<file path="src/rtl/mbisr_pkg.sv">
// rtl/mbisr_pkg.sv - shared constants and spare-entry type for the repair memory
package mbisr_pkg;

  localparam int DEF_ADDR_W     = 4;
  localparam int DEF_DATA_W     = 8;
  localparam int DEF_NUM_SPARES = 2;
  localparam int CNT_W          = 3;

  typedef struct packed {
    logic                  valid;
    logic [DEF_ADDR_W-1:0] tag;
    logic [DEF_DATA_W-1:0] data;
  } spare_t;

endpackage

</file>
<file path="src/rtl/mbisr_repair_mem_if.sv">
// rtl/mbisr_repair_mem_if.sv - engine-to-memory access, repair and fault-injection bus
interface mbisr_repair_mem_if
  import mbisr_pkg::*;
#(
  parameter int ADDR_W = DEF_ADDR_W,
  parameter int DATA_W = DEF_DATA_W
);

  logic              ena;
  logic              mem_en;
  logic              mem_we;
  logic [ADDR_W-1:0] mem_addr;
  logic [DATA_W-1:0] mem_wdata;
  logic [DATA_W-1:0] mem_rdata;
  logic              mem_rvalid;
  logic              rep_req;
  logic [ADDR_W-1:0] rep_addr;
  logic              rep_ack;
  logic              rep_ovf;
  logic [CNT_W-1:0]  repair_cnt;
  logic              inj_en;
  logic [ADDR_W-1:0] inj_addr;
  logic [2:0]        inj_bit;
  logic              inj_val;

  modport master (
    output ena, mem_en, mem_we, mem_addr, mem_wdata,
    output rep_req, rep_addr,
    output inj_en, inj_addr, inj_bit, inj_val,
    input  mem_rdata, mem_rvalid, rep_ack, rep_ovf, repair_cnt
  );

  modport slave (
    input  ena, mem_en, mem_we, mem_addr, mem_wdata,
    input  rep_req, rep_addr,
    input  inj_en, inj_addr, inj_bit, inj_val,
    output mem_rdata, mem_rvalid, rep_ack, rep_ovf, repair_cnt
  );

endinterface

</file>
<file path="src/rtl/mbisr_remap_cam.sv">
// rtl/mbisr_remap_cam.sv - spare-word tag store: lookup, lowest-free allocation, spare writes
module mbisr_remap_cam
  import mbisr_pkg::*;
#(
  parameter int ADDR_W     = DEF_ADDR_W,
  parameter int DATA_W     = DEF_DATA_W,
  parameter int NUM_SPARES = DEF_NUM_SPARES
) (
  input  logic              clk,
  input  logic              rst_n,
  input  logic [ADDR_W-1:0] lk_addr,
  output logic              lk_hit,
  output logic [DATA_W-1:0] lk_data,
  input  logic              wr_en,
  input  logic [DATA_W-1:0] wr_data,
  input  logic [ADDR_W-1:0] rep_addr,
  output logic              rep_hit,
  output logic              has_free,
  input  logic              alloc_en
);

  spare_t spares [NUM_SPARES];
  int     lk_idx;
  int     free_idx;

  // Scanning from the top down leaves the lowest matching / free index selected.
  always_comb begin
    lk_hit   = 1'b0;
    lk_idx   = 0;
    lk_data  = '0;
    rep_hit  = 1'b0;
    has_free = 1'b0;
    free_idx = 0;
    for (int i = NUM_SPARES - 1; i >= 0; i--) begin
      if (spares[i].valid && spares[i].tag == lk_addr) begin
        lk_hit  = 1'b1;
        lk_idx  = i;
        lk_data = spares[i].data;
      end
      if (spares[i].valid && spares[i].tag == rep_addr) begin
        rep_hit = 1'b1;
      end
      if (!spares[i].valid) begin
        has_free = 1'b1;
        free_idx = i;
      end
    end
  end

  // Allocation only targets an invalid entry and writes only hit valid ones, so they never collide.
  always_ff @(posedge clk or negedge rst_n) begin
    if (!rst_n) begin
      for (int i = 0; i < NUM_SPARES; i++) begin
        spares[i] <= '0;
      end
    end else begin
      for (int i = 0; i < NUM_SPARES; i++) begin
        if (alloc_en && i == free_idx) begin
          spares[i] <= '{valid: 1'b1, tag: rep_addr, data: '0};
        end else if (wr_en && lk_hit && i == lk_idx) begin
          spares[i].data <= wr_data;
        end
      end
    end
  end

endmodule

</file>
<file path="src/rtl/mbisr_repair_mem.sv">
// rtl/mbisr_repair_mem.sv - BIST-facing SRAM model with spare-word remapping and a stuck-at injector
module mbisr_repair_mem
  import mbisr_pkg::*;
#(
  parameter int ADDR_W     = DEF_ADDR_W,
  parameter int DATA_W     = DEF_DATA_W,
  parameter int NUM_SPARES = DEF_NUM_SPARES
) (
  input logic               clk,
  input logic               rst_n,
  mbisr_repair_mem_if.slave bus
);

  localparam int WORDS = 1 << ADDR_W;

  logic [DATA_W-1:0] main_mem [WORDS];
  logic              acc_wr;
  logic              acc_rd;
  logic              rep_acc;
  logic              lk_hit;
  logic [DATA_W-1:0] spare_rdata;
  logic              rep_hit;
  logic              has_free;
  logic              alloc_en;
  logic [DATA_W-1:0] rd_data;
  logic [DATA_W-1:0] rdata_q;
  logic              rvalid_q;
  logic              ack_q;
  logic              ovf_q;
  logic [CNT_W-1:0]  cnt_q;

  assign acc_wr   = bus.ena & bus.mem_en & bus.mem_we;
  assign acc_rd   = bus.ena & bus.mem_en & ~bus.mem_we;
  assign rep_acc  = bus.ena & bus.rep_req;
  assign alloc_en = rep_acc & ~rep_hit & has_free;

  mbisr_remap_cam #(
    .ADDR_W    (ADDR_W),
    .DATA_W    (DATA_W),
    .NUM_SPARES(NUM_SPARES)
  ) u_cam (
    .clk     (clk),
    .rst_n   (rst_n),
    .lk_addr (bus.mem_addr),
    .lk_hit  (lk_hit),
    .lk_data (spare_rdata),
    .wr_en   (acc_wr),
    .wr_data (bus.mem_wdata),
    .rep_addr(bus.rep_addr),
    .rep_hit (rep_hit),
    .has_free(has_free),
    .alloc_en(alloc_en)
  );

  // The stuck bit only corrupts main-array reads; the bit loop drops out-of-range indices.
  always_comb begin
    rd_data = lk_hit ? spare_rdata : main_mem[bus.mem_addr];
    if (!lk_hit && bus.inj_en && bus.mem_addr == bus.inj_addr) begin
      for (int b = 0; b < DATA_W; b++) begin
        if (b == int'(bus.inj_bit)) begin
          rd_data[b] = bus.inj_val;
        end
      end
    end
  end

  always_ff @(posedge clk or negedge rst_n) begin
    if (!rst_n) begin
      for (int i = 0; i < WORDS; i++) begin
        main_mem[i] <= '0;
      end
    end else if (acc_wr && !lk_hit) begin
      main_mem[bus.mem_addr] <= bus.mem_wdata;
    end
  end

  always_ff @(posedge clk or negedge rst_n) begin
    if (!rst_n) begin
      rdata_q  <= '0;
      rvalid_q <= 1'b0;
      ack_q    <= 1'b0;
      ovf_q    <= 1'b0;
      cnt_q    <= '0;
    end else begin
      rvalid_q <= acc_rd;
      ack_q    <= rep_acc;
      if (acc_rd) begin
        rdata_q <= rd_data;
      end
      if (alloc_en) begin
        cnt_q <= cnt_q + CNT_W'(1);
      end else if (rep_acc && !rep_hit) begin
        ovf_q <= 1'b1;
      end
    end
  end

  assign bus.mem_rdata  = rdata_q;
  assign bus.mem_rvalid = rvalid_q;
  assign bus.rep_ack    = ack_q;
  assign bus.rep_ovf    = ovf_q;
  assign bus.repair_cnt = cnt_q;

endmodule

</file>
<file path="src/flat_wrapper.sv">
// flat-port wrapper written by rule: the top's interface ports become plain ports
module mbisr_repair_mem_flat import mbisr_pkg::*;
#(
  parameter int ADDR_W     = DEF_ADDR_W,
  parameter int DATA_W     = DEF_DATA_W,
  parameter int NUM_SPARES = DEF_NUM_SPARES
)
  (clk, rst_n, bus_ena, bus_mem_en, bus_mem_we, bus_mem_addr, bus_mem_wdata, bus_rep_req, bus_rep_addr, bus_inj_en, bus_inj_addr, bus_inj_bit, bus_inj_val, bus_mem_rdata, bus_mem_rvalid, bus_rep_ack, bus_rep_ovf, bus_repair_cnt);
  mbisr_repair_mem_if #(.ADDR_W(ADDR_W), .DATA_W(DATA_W)) bus_i ();
  input logic clk;
  input logic rst_n;
  input wire logic [$bits(bus_i.ena)-1:0] bus_ena;
  input wire logic [$bits(bus_i.mem_en)-1:0] bus_mem_en;
  input wire logic [$bits(bus_i.mem_we)-1:0] bus_mem_we;
  input wire logic [$bits(bus_i.mem_addr)-1:0] bus_mem_addr;
  input wire logic [$bits(bus_i.mem_wdata)-1:0] bus_mem_wdata;
  input wire logic [$bits(bus_i.rep_req)-1:0] bus_rep_req;
  input wire logic [$bits(bus_i.rep_addr)-1:0] bus_rep_addr;
  input wire logic [$bits(bus_i.inj_en)-1:0] bus_inj_en;
  input wire logic [$bits(bus_i.inj_addr)-1:0] bus_inj_addr;
  input wire logic [$bits(bus_i.inj_bit)-1:0] bus_inj_bit;
  input wire logic [$bits(bus_i.inj_val)-1:0] bus_inj_val;
  output wire logic [$bits(bus_i.mem_rdata)-1:0] bus_mem_rdata;
  output wire logic [$bits(bus_i.mem_rvalid)-1:0] bus_mem_rvalid;
  output wire logic [$bits(bus_i.rep_ack)-1:0] bus_rep_ack;
  output wire logic [$bits(bus_i.rep_ovf)-1:0] bus_rep_ovf;
  output wire logic [$bits(bus_i.repair_cnt)-1:0] bus_repair_cnt;
  assign bus_i.ena = bus_ena;
  assign bus_i.mem_en = bus_mem_en;
  assign bus_i.mem_we = bus_mem_we;
  assign bus_i.mem_addr = bus_mem_addr;
  assign bus_i.mem_wdata = bus_mem_wdata;
  assign bus_i.rep_req = bus_rep_req;
  assign bus_i.rep_addr = bus_rep_addr;
  assign bus_i.inj_en = bus_inj_en;
  assign bus_i.inj_addr = bus_inj_addr;
  assign bus_i.inj_bit = bus_inj_bit;
  assign bus_i.inj_val = bus_inj_val;
  assign bus_mem_rdata = bus_i.mem_rdata;
  assign bus_mem_rvalid = bus_i.mem_rvalid;
  assign bus_rep_ack = bus_i.rep_ack;
  assign bus_rep_ovf = bus_i.rep_ovf;
  assign bus_repair_cnt = bus_i.repair_cnt;
  mbisr_repair_mem #(.ADDR_W(ADDR_W), .DATA_W(DATA_W), .NUM_SPARES(NUM_SPARES)) u_core (.clk(clk), .rst_n(rst_n), .bus(bus_i));
endmodule
</file>
<file path="config.mk">
export PLATFORM = asap7
export DESIGN_NAME = mbisr_repair_mem_flat
export DESIGN_NICKNAME = d
export VERILOG_FILES = /design/src/rtl/mbisr_pkg.sv /design/src/rtl/mbisr_repair_mem_if.sv /design/src/rtl/mbisr_remap_cam.sv /design/src/rtl/mbisr_repair_mem.sv /design/src/flat_wrapper.sv
export SDC_FILE = /design/constraint.sdc
export NUM_CORES = 1
export LEC_CHECK = 0
export BUFFER_PORTS_ARGS = -buffer_cell BUFx4_ASAP7_75t_R
export CAP_MARGIN = 30
export CORE_MARGIN = 1
export CORE_UTILIZATION = 56
export CORNER = WC
export DETAILED_ROUTE_END_ITERATION = 8
export PLACE_DENSITY = 0.78
export SLEW_MARGIN = 0
export SYNTH_ARGS = -nofsm -noshare
export SYNTH_HDL_FRONTEND = slang
export SYNTH_SLANG_ARGS = --single-unit
</file>
<file path="constraint.sdc">
# times in ps, capacitances in fF
create_clock -name clk -period 460 [get_ports clk]
set_clock_uncertainty 15 [all_clocks]
set_input_delay 92 -clock clk [delete_from_list [all_inputs] [get_ports clk]]
set_output_delay 92 -clock clk [all_outputs]
set_load 1 [all_outputs]
</file>
[Word-level counts from Yosys, hierarchy flattened]
Cells that the tools add are included.
Storage, ports and cells
  register bits after elaboration: 168
  output and inout bits: 14
  logic and storage cells: 108
Cells by class
  eq/ne operators: 14
  bitwise logic cells: 10
  reductions and logical operators: 22
  mux-type cells: 32
  magnitude comparators: 2
  $add $sub $neg: 1
Operator list (count)
  $bwmux 128: 1
  $mux 8: 11
  $eq 2x32->1 const A: 2
  $logic_not 32->1: 2
  $mux 32: 2
  $bmux 8 s4: 1
  $demux 8 s4: 1
  $eq 4x4->1: 5
  $mux 1: 16
  $logic_and 1x1->1: 14
  $eq 3x3->1 const A: 4
  $and 1x1->1: 6
  $eq 2x3->1 const A: 2
  $ge 5x5->1 const B: 1
  $lt 5x1->1 const B: 1
  $not 4->5: 1
  $reduce_bool 2->1: 2
  $add 3x1->3 const B: 1
  $eq 1x3->1 const A: 1
  $logic_not 3->1: 1
  $not 1->1: 3
  $logic_not 1->1: 2
  $reduce_and 2->1: 1

[Longest topological paths before layout]
Gate-level depths: netlist (run 1).
  depth in word-level cells: 9
  gate-level depth with buffers: 10
  depth with buffers taken out: 6

[Modules after synthesis]
A second synthesis (run 1) with hierarchy kept.
Second synthesis, totals
  cells, all modules: 953
  area, all modules: 135.244 sq um
Modules (own cells, without submodules)
  mbisr_repair_mem: cells an instance 810, area each 113.155 sq um, sequential area each 53.829 sq um, times used 1
  mbisr_remap_cam: cells an instance 143, area each 22.089 sq um, sequential area each 9.856 sq um, times used 1

[Least setup slack after synthesis (run 1)]
Ideal clock, no wire load.
  path kind: register to register
  start point: register u_core.u_cam.spares[11] (netlist bit)
  end point: register u_core.main_mem[7] (netlist bit)
  data required time: 411.0 ps
  arrival: 470.1 ps
  cell stages (with the launch flop): 9
  setup slack: -59.1 ps
  library setup time: 34.0 ps
  period minus slack after synthesis: 519.1 ps
  path buffers: 2
  cells stage by stage: DFFASRHQNx1 -> XNOR2x2 -> OR5x1 -> OA211x2 -> BUFx6f -> AND5x2 -> BUFx12f -> NOR2x1 -> AO21x2
On the way
  cells in the longest elaborated chain, start to end: 6
RTL lines
  start, declared: RTL line mbisr_remap_cam.sv:22  | spare_t spares [NUM_SPARES];
  start signal, assigned by index: RTL line mbisr_remap_cam.sv:59  | spares[i] <= '{valid: 1'b1, tag: rep_addr, data: '0};
  $eq 4x4->1: RTL line mbisr_remap_cam.sv:35  | if (spares[i].valid && spares[i].tag == lk_addr) begin
  $logic_and 1x1->1: RTL line mbisr_remap_cam.sv:35
  $mux 1 (2 in a row): RTL line mbisr_remap_cam.sv:35
  $logic_not 1->1: RTL line mbisr_repair_mem.sv:72  | end else if (acc_wr && !lk_hit) begin
  $logic_and 1x1->1: RTL line mbisr_repair_mem.sv:72
  end signal, assigned by index: RTL line mbisr_repair_mem.sv:73  | main_mem[bus.mem_addr] <= bus.mem_wdata;
  end, declared: RTL line mbisr_repair_mem.sv:16  | logic [DATA_W-1:0] main_mem [WORDS];
Every way passes these cells.
A chain may end at the register's enable or synchronous reset.

[Final worst setup path (run 1)]
  start point: register u_core.u_cam.spares[11] (netlist bit)
  end point: register u_core.main_mem[37] (netlist bit)
Same word-level chain as after synthesis.

==> run_results.csv, run 1 <==
group,metric,value,unit
setup_path,start_kind,"flop",
power,switching_share,31.0,%
synthesis,synth-async-reset-ratio,100,%
cts,cts_tree,"done",
cts,insertion_delay,130,ps
sta,tns,-5192,ps
global_route,grt_pass1_wl,4500,µm
route,antenna_left,0,
flow_run,drv_cap,0,
sta,slew_headroom,54.1,%
route,num_vias,9762,
route,wl_per_cell,2.20,µm
cells_and_area,area_growth,19.6,%
cts,root_buffer,"BUFx4",
power,powerDensity,7190,nW/µm²
synthesis,synthFlopType,"DFFASRHQNx1",
synthesis,avgSynthCellArea,0.146,µm²
synthesis,syn_area,139,µm²
route,vias_per_cell,7.33,
route,wl,2930,µm
synthesis,syn_inst,953,
floorplan,core_area,246,µm²
sta,fin_ws,-51.3,ps
floorplan,die_width,17.8,µm
route,dr.first_iter.drc_count,240,
power,p_seq_share,43.5,%
placed_design,globalplace.congestion,0.577,
sta,worst_hold_slack,11.9,ps
setup_path,cpPeakStageDelay,105,ps
placed_design,port_buffers,44,
power,p_leak,1650,nW
setup_path,path_class,"flop to flop",
sta,fin_crit_sh,111,%
power,p_int,0.823,mW
cts,cts_buffers,17,
synthesis,yosysUniqueCellTypes,42,
cts,path_clk_slew,29,ps
cells_and_area,nets,1233,
sta,tightest_slew,147,ps
floorplan,die-area,315,µm²
floorplan,ios,45,
setup_path,endpoint_kind,"flop",
outcome,outcome,"complete, but fails checks",
global_route,grt_max_degree,45,
sta,setup_viol,163,
floorplan,rows,58,
setup_path,arrival,590,ps
cells_and_area,drive_gt1_share,39.7,%
setup_path,reg2reg_depth,6,
power,p_clk_share,25.0,%
power,p_switching,0.371,mW
setup_path,required,539,ps
cells_and_area,final_cells,1331,
route,drt_first_pass_iters,4,
worst_hold_path,holdPathStages,2,
global_route,overflow,0,
sta,slew_violations,0,
route,drc,0,
synthesis,yosys_warnings,1,
worst_hold_path,hp-class,"input port to flop",
sta,hold_viol,0,
power,p_total,1.20,mW
global_route,first_global_vias,8653,
global_route,grtUsageTotal,11.1,%
sta,fmax,1.96,GHz
cts,cts_sinks,168,
sta,rsz0062_at_grt,"true",
setup_path,path_max_fanout,16,
placed_design,dp_hpwl,1920,µm
cells_and_area,fillers,1212,
cts,cts_buffer_depth,2,
power,ir_worst_vdd,3.49,mV
cts,h-tree-depth,4,
placed_design,dp.cells,1272,
synthesis,ys_ff_latch,168,
cells_and_area,n_antenna_cell,0,
synthesis,synth-seq-area-share,45.8,%
outcome,violations,"setup timing",
setup_path,cp_slowest_cell,"DFFASRHQNx1",
floorplan,start_util,56.5,%
cells_and_area,mostFrequentLayoutCells,"DFFASRHQNx1 (168), TIEHIx1 (168), NAND2x1 (121)",
setup_path,path_cells,"XNOR2x2 > OR5x1 > OA211x2 > AND5x2 > NOR2x1 > AO21x2",
power,p_comb_share,31.5,%
floorplan,die_y,17.8,µm
sta,min_period,511,ps
-- metrics by stage --
step	worst slack (ps)	area, µm²	utilization (%)
floorplan	-52.8	152	-
global placement	-59.0	156	63.3
detailed placement	-63.6	156	63.3
CTS	-44.4	164	66.7
global route	-61.4	166	67.6
finish	-51.3	166	67.6
-- path summary, 6_finish.rpt --
| path | endpoint | slack, ps | from |
|---|---|---|---|
| worst max register to register | u_core.main_mem[37] | -51 | u_core.u_cam.spares[11] |
| worst max-delay path | u_core.main_mem[37] | -51 | u_core.u_cam.spares[11] |
| worst min register to register | u_core.bus.mem_rdata[1] | 69 | u_core.bus.mem_rdata[1] |
| min in group asynchronous | u_core.main_mem[119] | 22 | rst_n |
| max in group asynchronous | u_core.main_mem[43] | 276 | rst_n |
| worst min-delay path | u_core.main_mem[17] | 12 | bus_mem_wdata[1] |
-- timing repair --
item                                    in CTS  in global routing
endpoints found under the setup margin     161                163
cloned                                       4                  6
pin swaps                                   20                 26
hold buffers                                 8                  0
setup buffers                                4                  7
endpoints found under the hold margin       72                  0
-- sequential cells by signal, summed over array words and instances (netlist names) --
register and flops:
u_core.main_mem 128, u_core.u_cam.spares 26, u_core.bus.mem_rdata 8, u_core.bus.repair_cnt 3, u_core.bus.mem_rvalid 1, u_core.bus.rep_ack 1
u_core.bus.rep_ovf 1
-- cell type report --
cell class                      count  area [µm²]  share of cell area (%)
Inverter                           95        4.18                    2.52
Clock inverter                     13        2.61                    1.57
Timing Repair Buffer              155        16.1                    9.68
Sequential cell                   168        63.7                    38.3
Tie cell                          168        7.35                    4.42
Clock buffer                       19        3.75                    2.25
Multi-Input combinational cell    597        65.2                    39.2
Tap cell                          116        3.38                    2.03
-- power groups by stage --
stage,Combinational (mW),Clock [mW],Sequential [mW]
floorplan,0.304,0,0.519
global placement,0.349,0,0.525
detailed placement,0.354,0,0.525
CTS,0.361,0.300,0.519
global route,0.392,0.311,0.525
finish,0.376,0.299,0.520
-- layer usage --
layer / vias to the layer above / part of all wire, % / wire (µm) / GRT usage [%]
M4: 71 / 13 / 372 / 2.28
M6: 0 / 0 / 0 / 0
M1: 3516 / - / - / -
M2: 5448 / 35 / 1030 / 27.5
M7: - / 0 / 0 / 0
M5: 0 / 1.9 / 56 / 2.08
M3: 727 / 50 / 1480 / 22.4
-- critical path, delay by kind of cell, from the launching register on --
family	cells	cell delay (ps)
and+or+nand+nor	3	180
AOI/OAI and AO/OA	2	111
DFF	1	105
xor gates and xnor gates	1	62
-- synth_stat cells, types with 2 or more instances --
| cell | count | area share, % |
|---|---|---|
| DFFASRHQNx1 | 168 | 46 |
| NAND2x1 | 151 | 9.5 |
| INVx1 | 94 | 3.0 |
| OA211x2 | 84 | 7.0 |
| NOR2x1 | 78 | 4.9 |
| OA21x2 | 69 | 5.1 |
| BUFx2 | 55 | 2.9 |
| AO21x1 | 53 | 3.3 |
| AO21x2 | 28 | 2.1 |
| BUFx3 | 20 | 1.3 |
| OA33x2 | 16 | 1.7 |
| XNOR2x2 | 16 | 1.8 |
| BUFx6f | 13 | 1.4 |
| OR3x1 | 13 | 0.82 |
| AOI21x1 | 8 | 0.67 |
| OAI21x1 | 8 | 0.67 |
| OAI22x1 | 7 | 0.73 |
| OR5x1 | 7 | 0.59 |
| AND2x2 | 6 | 0.38 |
| OR4x1 | 6 | 0.44 |
| BUFx12f | 5 | 0.94 |
| OR2x2 | 5 | 0.31 |
| XNOR2x1 | 5 | 0.63 |
| AND3x1 | 4 | 0.25 |
| AND4x2 | 4 | 0.34 |
| AND5x2 | 4 | 0.84 |
| AOI211x1 | 4 | 0.50 |
| XOR2x2 | 4 | 0.46 |
| AND4x1 | 3 | 0.22 |
| AO211x2 | 2 | 0.34 |
| NAND3x1 | 2 | 0.23 |
-- logic make-up after synthesis --
family                    Yosys count  share of synthesized area [%]
AOI/OAI and AO/OA                 281                           22.3
xor gates and xnor gates           25                           2.94
buffers and inverters             190                           9.66
DFF                               168                           45.8
other                               1                         0.0315
and+or+nand+nor                   288                           19.3
Note: power is estimated with default switching activity, not from simulation.
==> run 2: changes to the inputs <==
--- a/config.mk
+++ b/config.mk
@@ -12,6 +12,7 @@
 export CORNER = WC
 export DETAILED_ROUTE_END_ITERATION = 8
 export PLACE_DENSITY = 0.78
+export RECOVER_POWER = 50
 export SLEW_MARGIN = 0
 export SYNTH_ARGS = -nofsm -noshare
 export SYNTH_HDL_FRONTEND = slang
==> run 2 against run 1 <==
Net effect: the run still ends with setup timing unresolved; via count about the same; sequential share of layout area increased by 0.060 points; core utilization decreased by 0.11 points; critical path type unchanged; worst hold slack about the same; register-to-register slack about the same; largest cell class unchanged.
==> run_results.csv, run 2 (synthesis gave the netlist of run 1 again) <==
group,metric,value,unit
outcome,outcome,"complete, but fails checks",
outcome,violations,"setup timing",
cells_and_area,largest_register_ffs,128,
cts,path_clk_slew,29,ps
setup_path,cp_slowest_cell,"DFFASRHQNx1",
placed_design,port_buffers,44,
power,ir_worst_vdd,3.48,mV
setup_path,start_kind,"flop",
floorplan,ios,45,
placed_design,globalplace.congestion,0.577,
worst_hold_path,hp-class,"input port to flop",
sta,slew_violations,0,
floorplan,rows,58,
sta,rsz0062_at_grt,"true",
cells_and_area,n_antenna_cell,0,
route,drc,0,
power,p_total,1.19,mW
setup_path,path_cells,"XOR2x2 > AND5x2 > AO211x2 > OR4x1 > BUFx3 > NAND2x1 > OA21x2",
sta,hold_viol,0,
cts,h-tree-depth,4,
sta,fin_crit_sh,111,%
cells_and_area,final_util,67.5,%
sta,fin_ws,-52.5,ps
setup_path,endpoint_kind,"flop",
global_route,overflow,0,
placed_design,dp_hpwl,1920,µm
flow_run,drv_cap,0,
global_route,first_global_vias,8653,
sta,min_period,512,ps
placed_design,dp.cells,1272,
cells_and_area,regMostFlops,"u_core.main_mem",
floorplan,die-area,315,µm²
sta,fmax,1.95,GHz
global_route,grt_max_degree,45,
floorplan,die_y,17.8,µm
power,p_leak,1650,nW
floorplan,core_area,246,µm²
cells_and_area,final_cells,1331,
cts,cts_buffer_depth,2,
cts,root_buffer,"BUFx4",
setup_path,crit_family,"simple AND/OR/NAND/NOR gates",
route,wl,2940,µm
setup_path,arrival,593,ps
cts,insertion_delay,130,ps
cells_and_area,nets,1233,
sta,slew_headroom,5.25,%
cts,cts_sinks,168,
route,wl_per_cell,2.21,µm
cts,cts_buffers,17,
route,vias_per_cell,7.34,
route,drt_first_pass_iters,4,
floorplan,die_width,17.8,µm
cells_and_area,area_growth,19.4,%
route,dr.first_iter.drc_count,258,
global_route,grt_pass1_wl,4500,µm
global_route,grtUsageTotal,11.1,%
route,num_vias,9768,
setup_path,cpPeakStageDelay,116,ps
cells_and_area,fillers,1215,
power,powerDensity,7190,nW/µm²
setup_path,path_max_fanout,8,
setup_path,path_class,"flop to flop",
setup_path,required,541,ps
cells_and_area,mostFrequentLayoutCells,"DFFASRHQNx1 (168), TIEHIx1 (168), NAND2x1 (121)",
sta,tightest_slew,303,ps
cts,cts_tree,"done",
cells_and_area,drive_gt1_share,39.7,%
route,antenna_left,0,
sta,setup_viol,163,
setup_path,crit_buf_inv,1,
floorplan,start_util,56.5,%
sta,tns,-5154,ps
-- run 2: cell types whose count changed in the layout (fill, tap and decap cells not counted) --
cell / before / now
BUFx2: 46 / 50
BUFx3: 26 / 25
BUFx8: 2 / 1
BUFx6f: 36 / 34
-- run 2: area by class of cell --
type / count / area, µm² / area share [%]
sequential: 168 / 63.7 / 38.4
clock buffer: 19 / 3.75 / 2.26
tie: 168 / 7.35 / 4.43
tap: 116 / 3.38 / 2.04
multi-input combinational: 597 / 65.2 / 39.3
inverter: 95 / 4.18 / 2.52
clock inverter: 13 / 2.61 / 1.57
timing repair buffer: 155 / 15.8 / 9.54
-- run 2: routing by layer --
metal  part of all wire [%]  wire length (µm)  global-route usage (%)  vias up
M7                        0                 0                       0        -
M1                        -                 -                       -     3517
M4                       13               376                    2.28       69
M3                       50              1470                    22.4      757
M6                        0                 0                       0        0
M2                       35              1030                    27.5     5425
M5                      1.8                54                    2.08        0
-- run 2: what timing repair did --
item                       4_1_cts  5_1_grt
pin swaps                       20       26
setup endpoints to repair      161      163
cloned                           4        6
setup buffers                    4        7
hold buffers                     8        0
hold endpoints to repair        72        0
-- run 2: stage by stage --
step	instance area [µm²]	hold slack (ps)	worst slack [ps]
5_1_grt	166	5.78	-61.4
4_1_cts	164	9.57	-44.4
2_1_floorplan	152	48.8	-52.8
3_5_place_dp	156	69.3	-63.6
3_3_place_gp	156	68.9	-59.0
6_report	166	12.0	-52.5
-- run 2: path summary, 6_finish.rpt --
kind | from | end | slack (ps) | cells after the start
max | u_core.u_cam.spares[10] | u_core.main_mem[127] | -52 | 7
min reg2reg | u_core.bus.mem_rdata[1] | u_core.bus.mem_rdata[1] | 69 | 1
max in group asynchronous | rst_n | u_core.main_mem[99] | 136 | 5
min | bus_mem_wdata[1] | u_core.main_mem[17] | 12 | 2
max reg2reg | u_core.u_cam.spares[10] | u_core.main_mem[127] | -52 | 7
min in group asynchronous | rst_n | u_core.main_mem[119] | 55 | 4
-- run 2: where the power goes --
part / internal, mW / total (mW) / switching, mW / leakage (nW)
clock network: 0.150 / 0.299 / 0.149 / 104
registers: 0.443 / 0.520 / 0.0768 / 462
logic: 0.229 / 0.375 / 0.145 / 1080
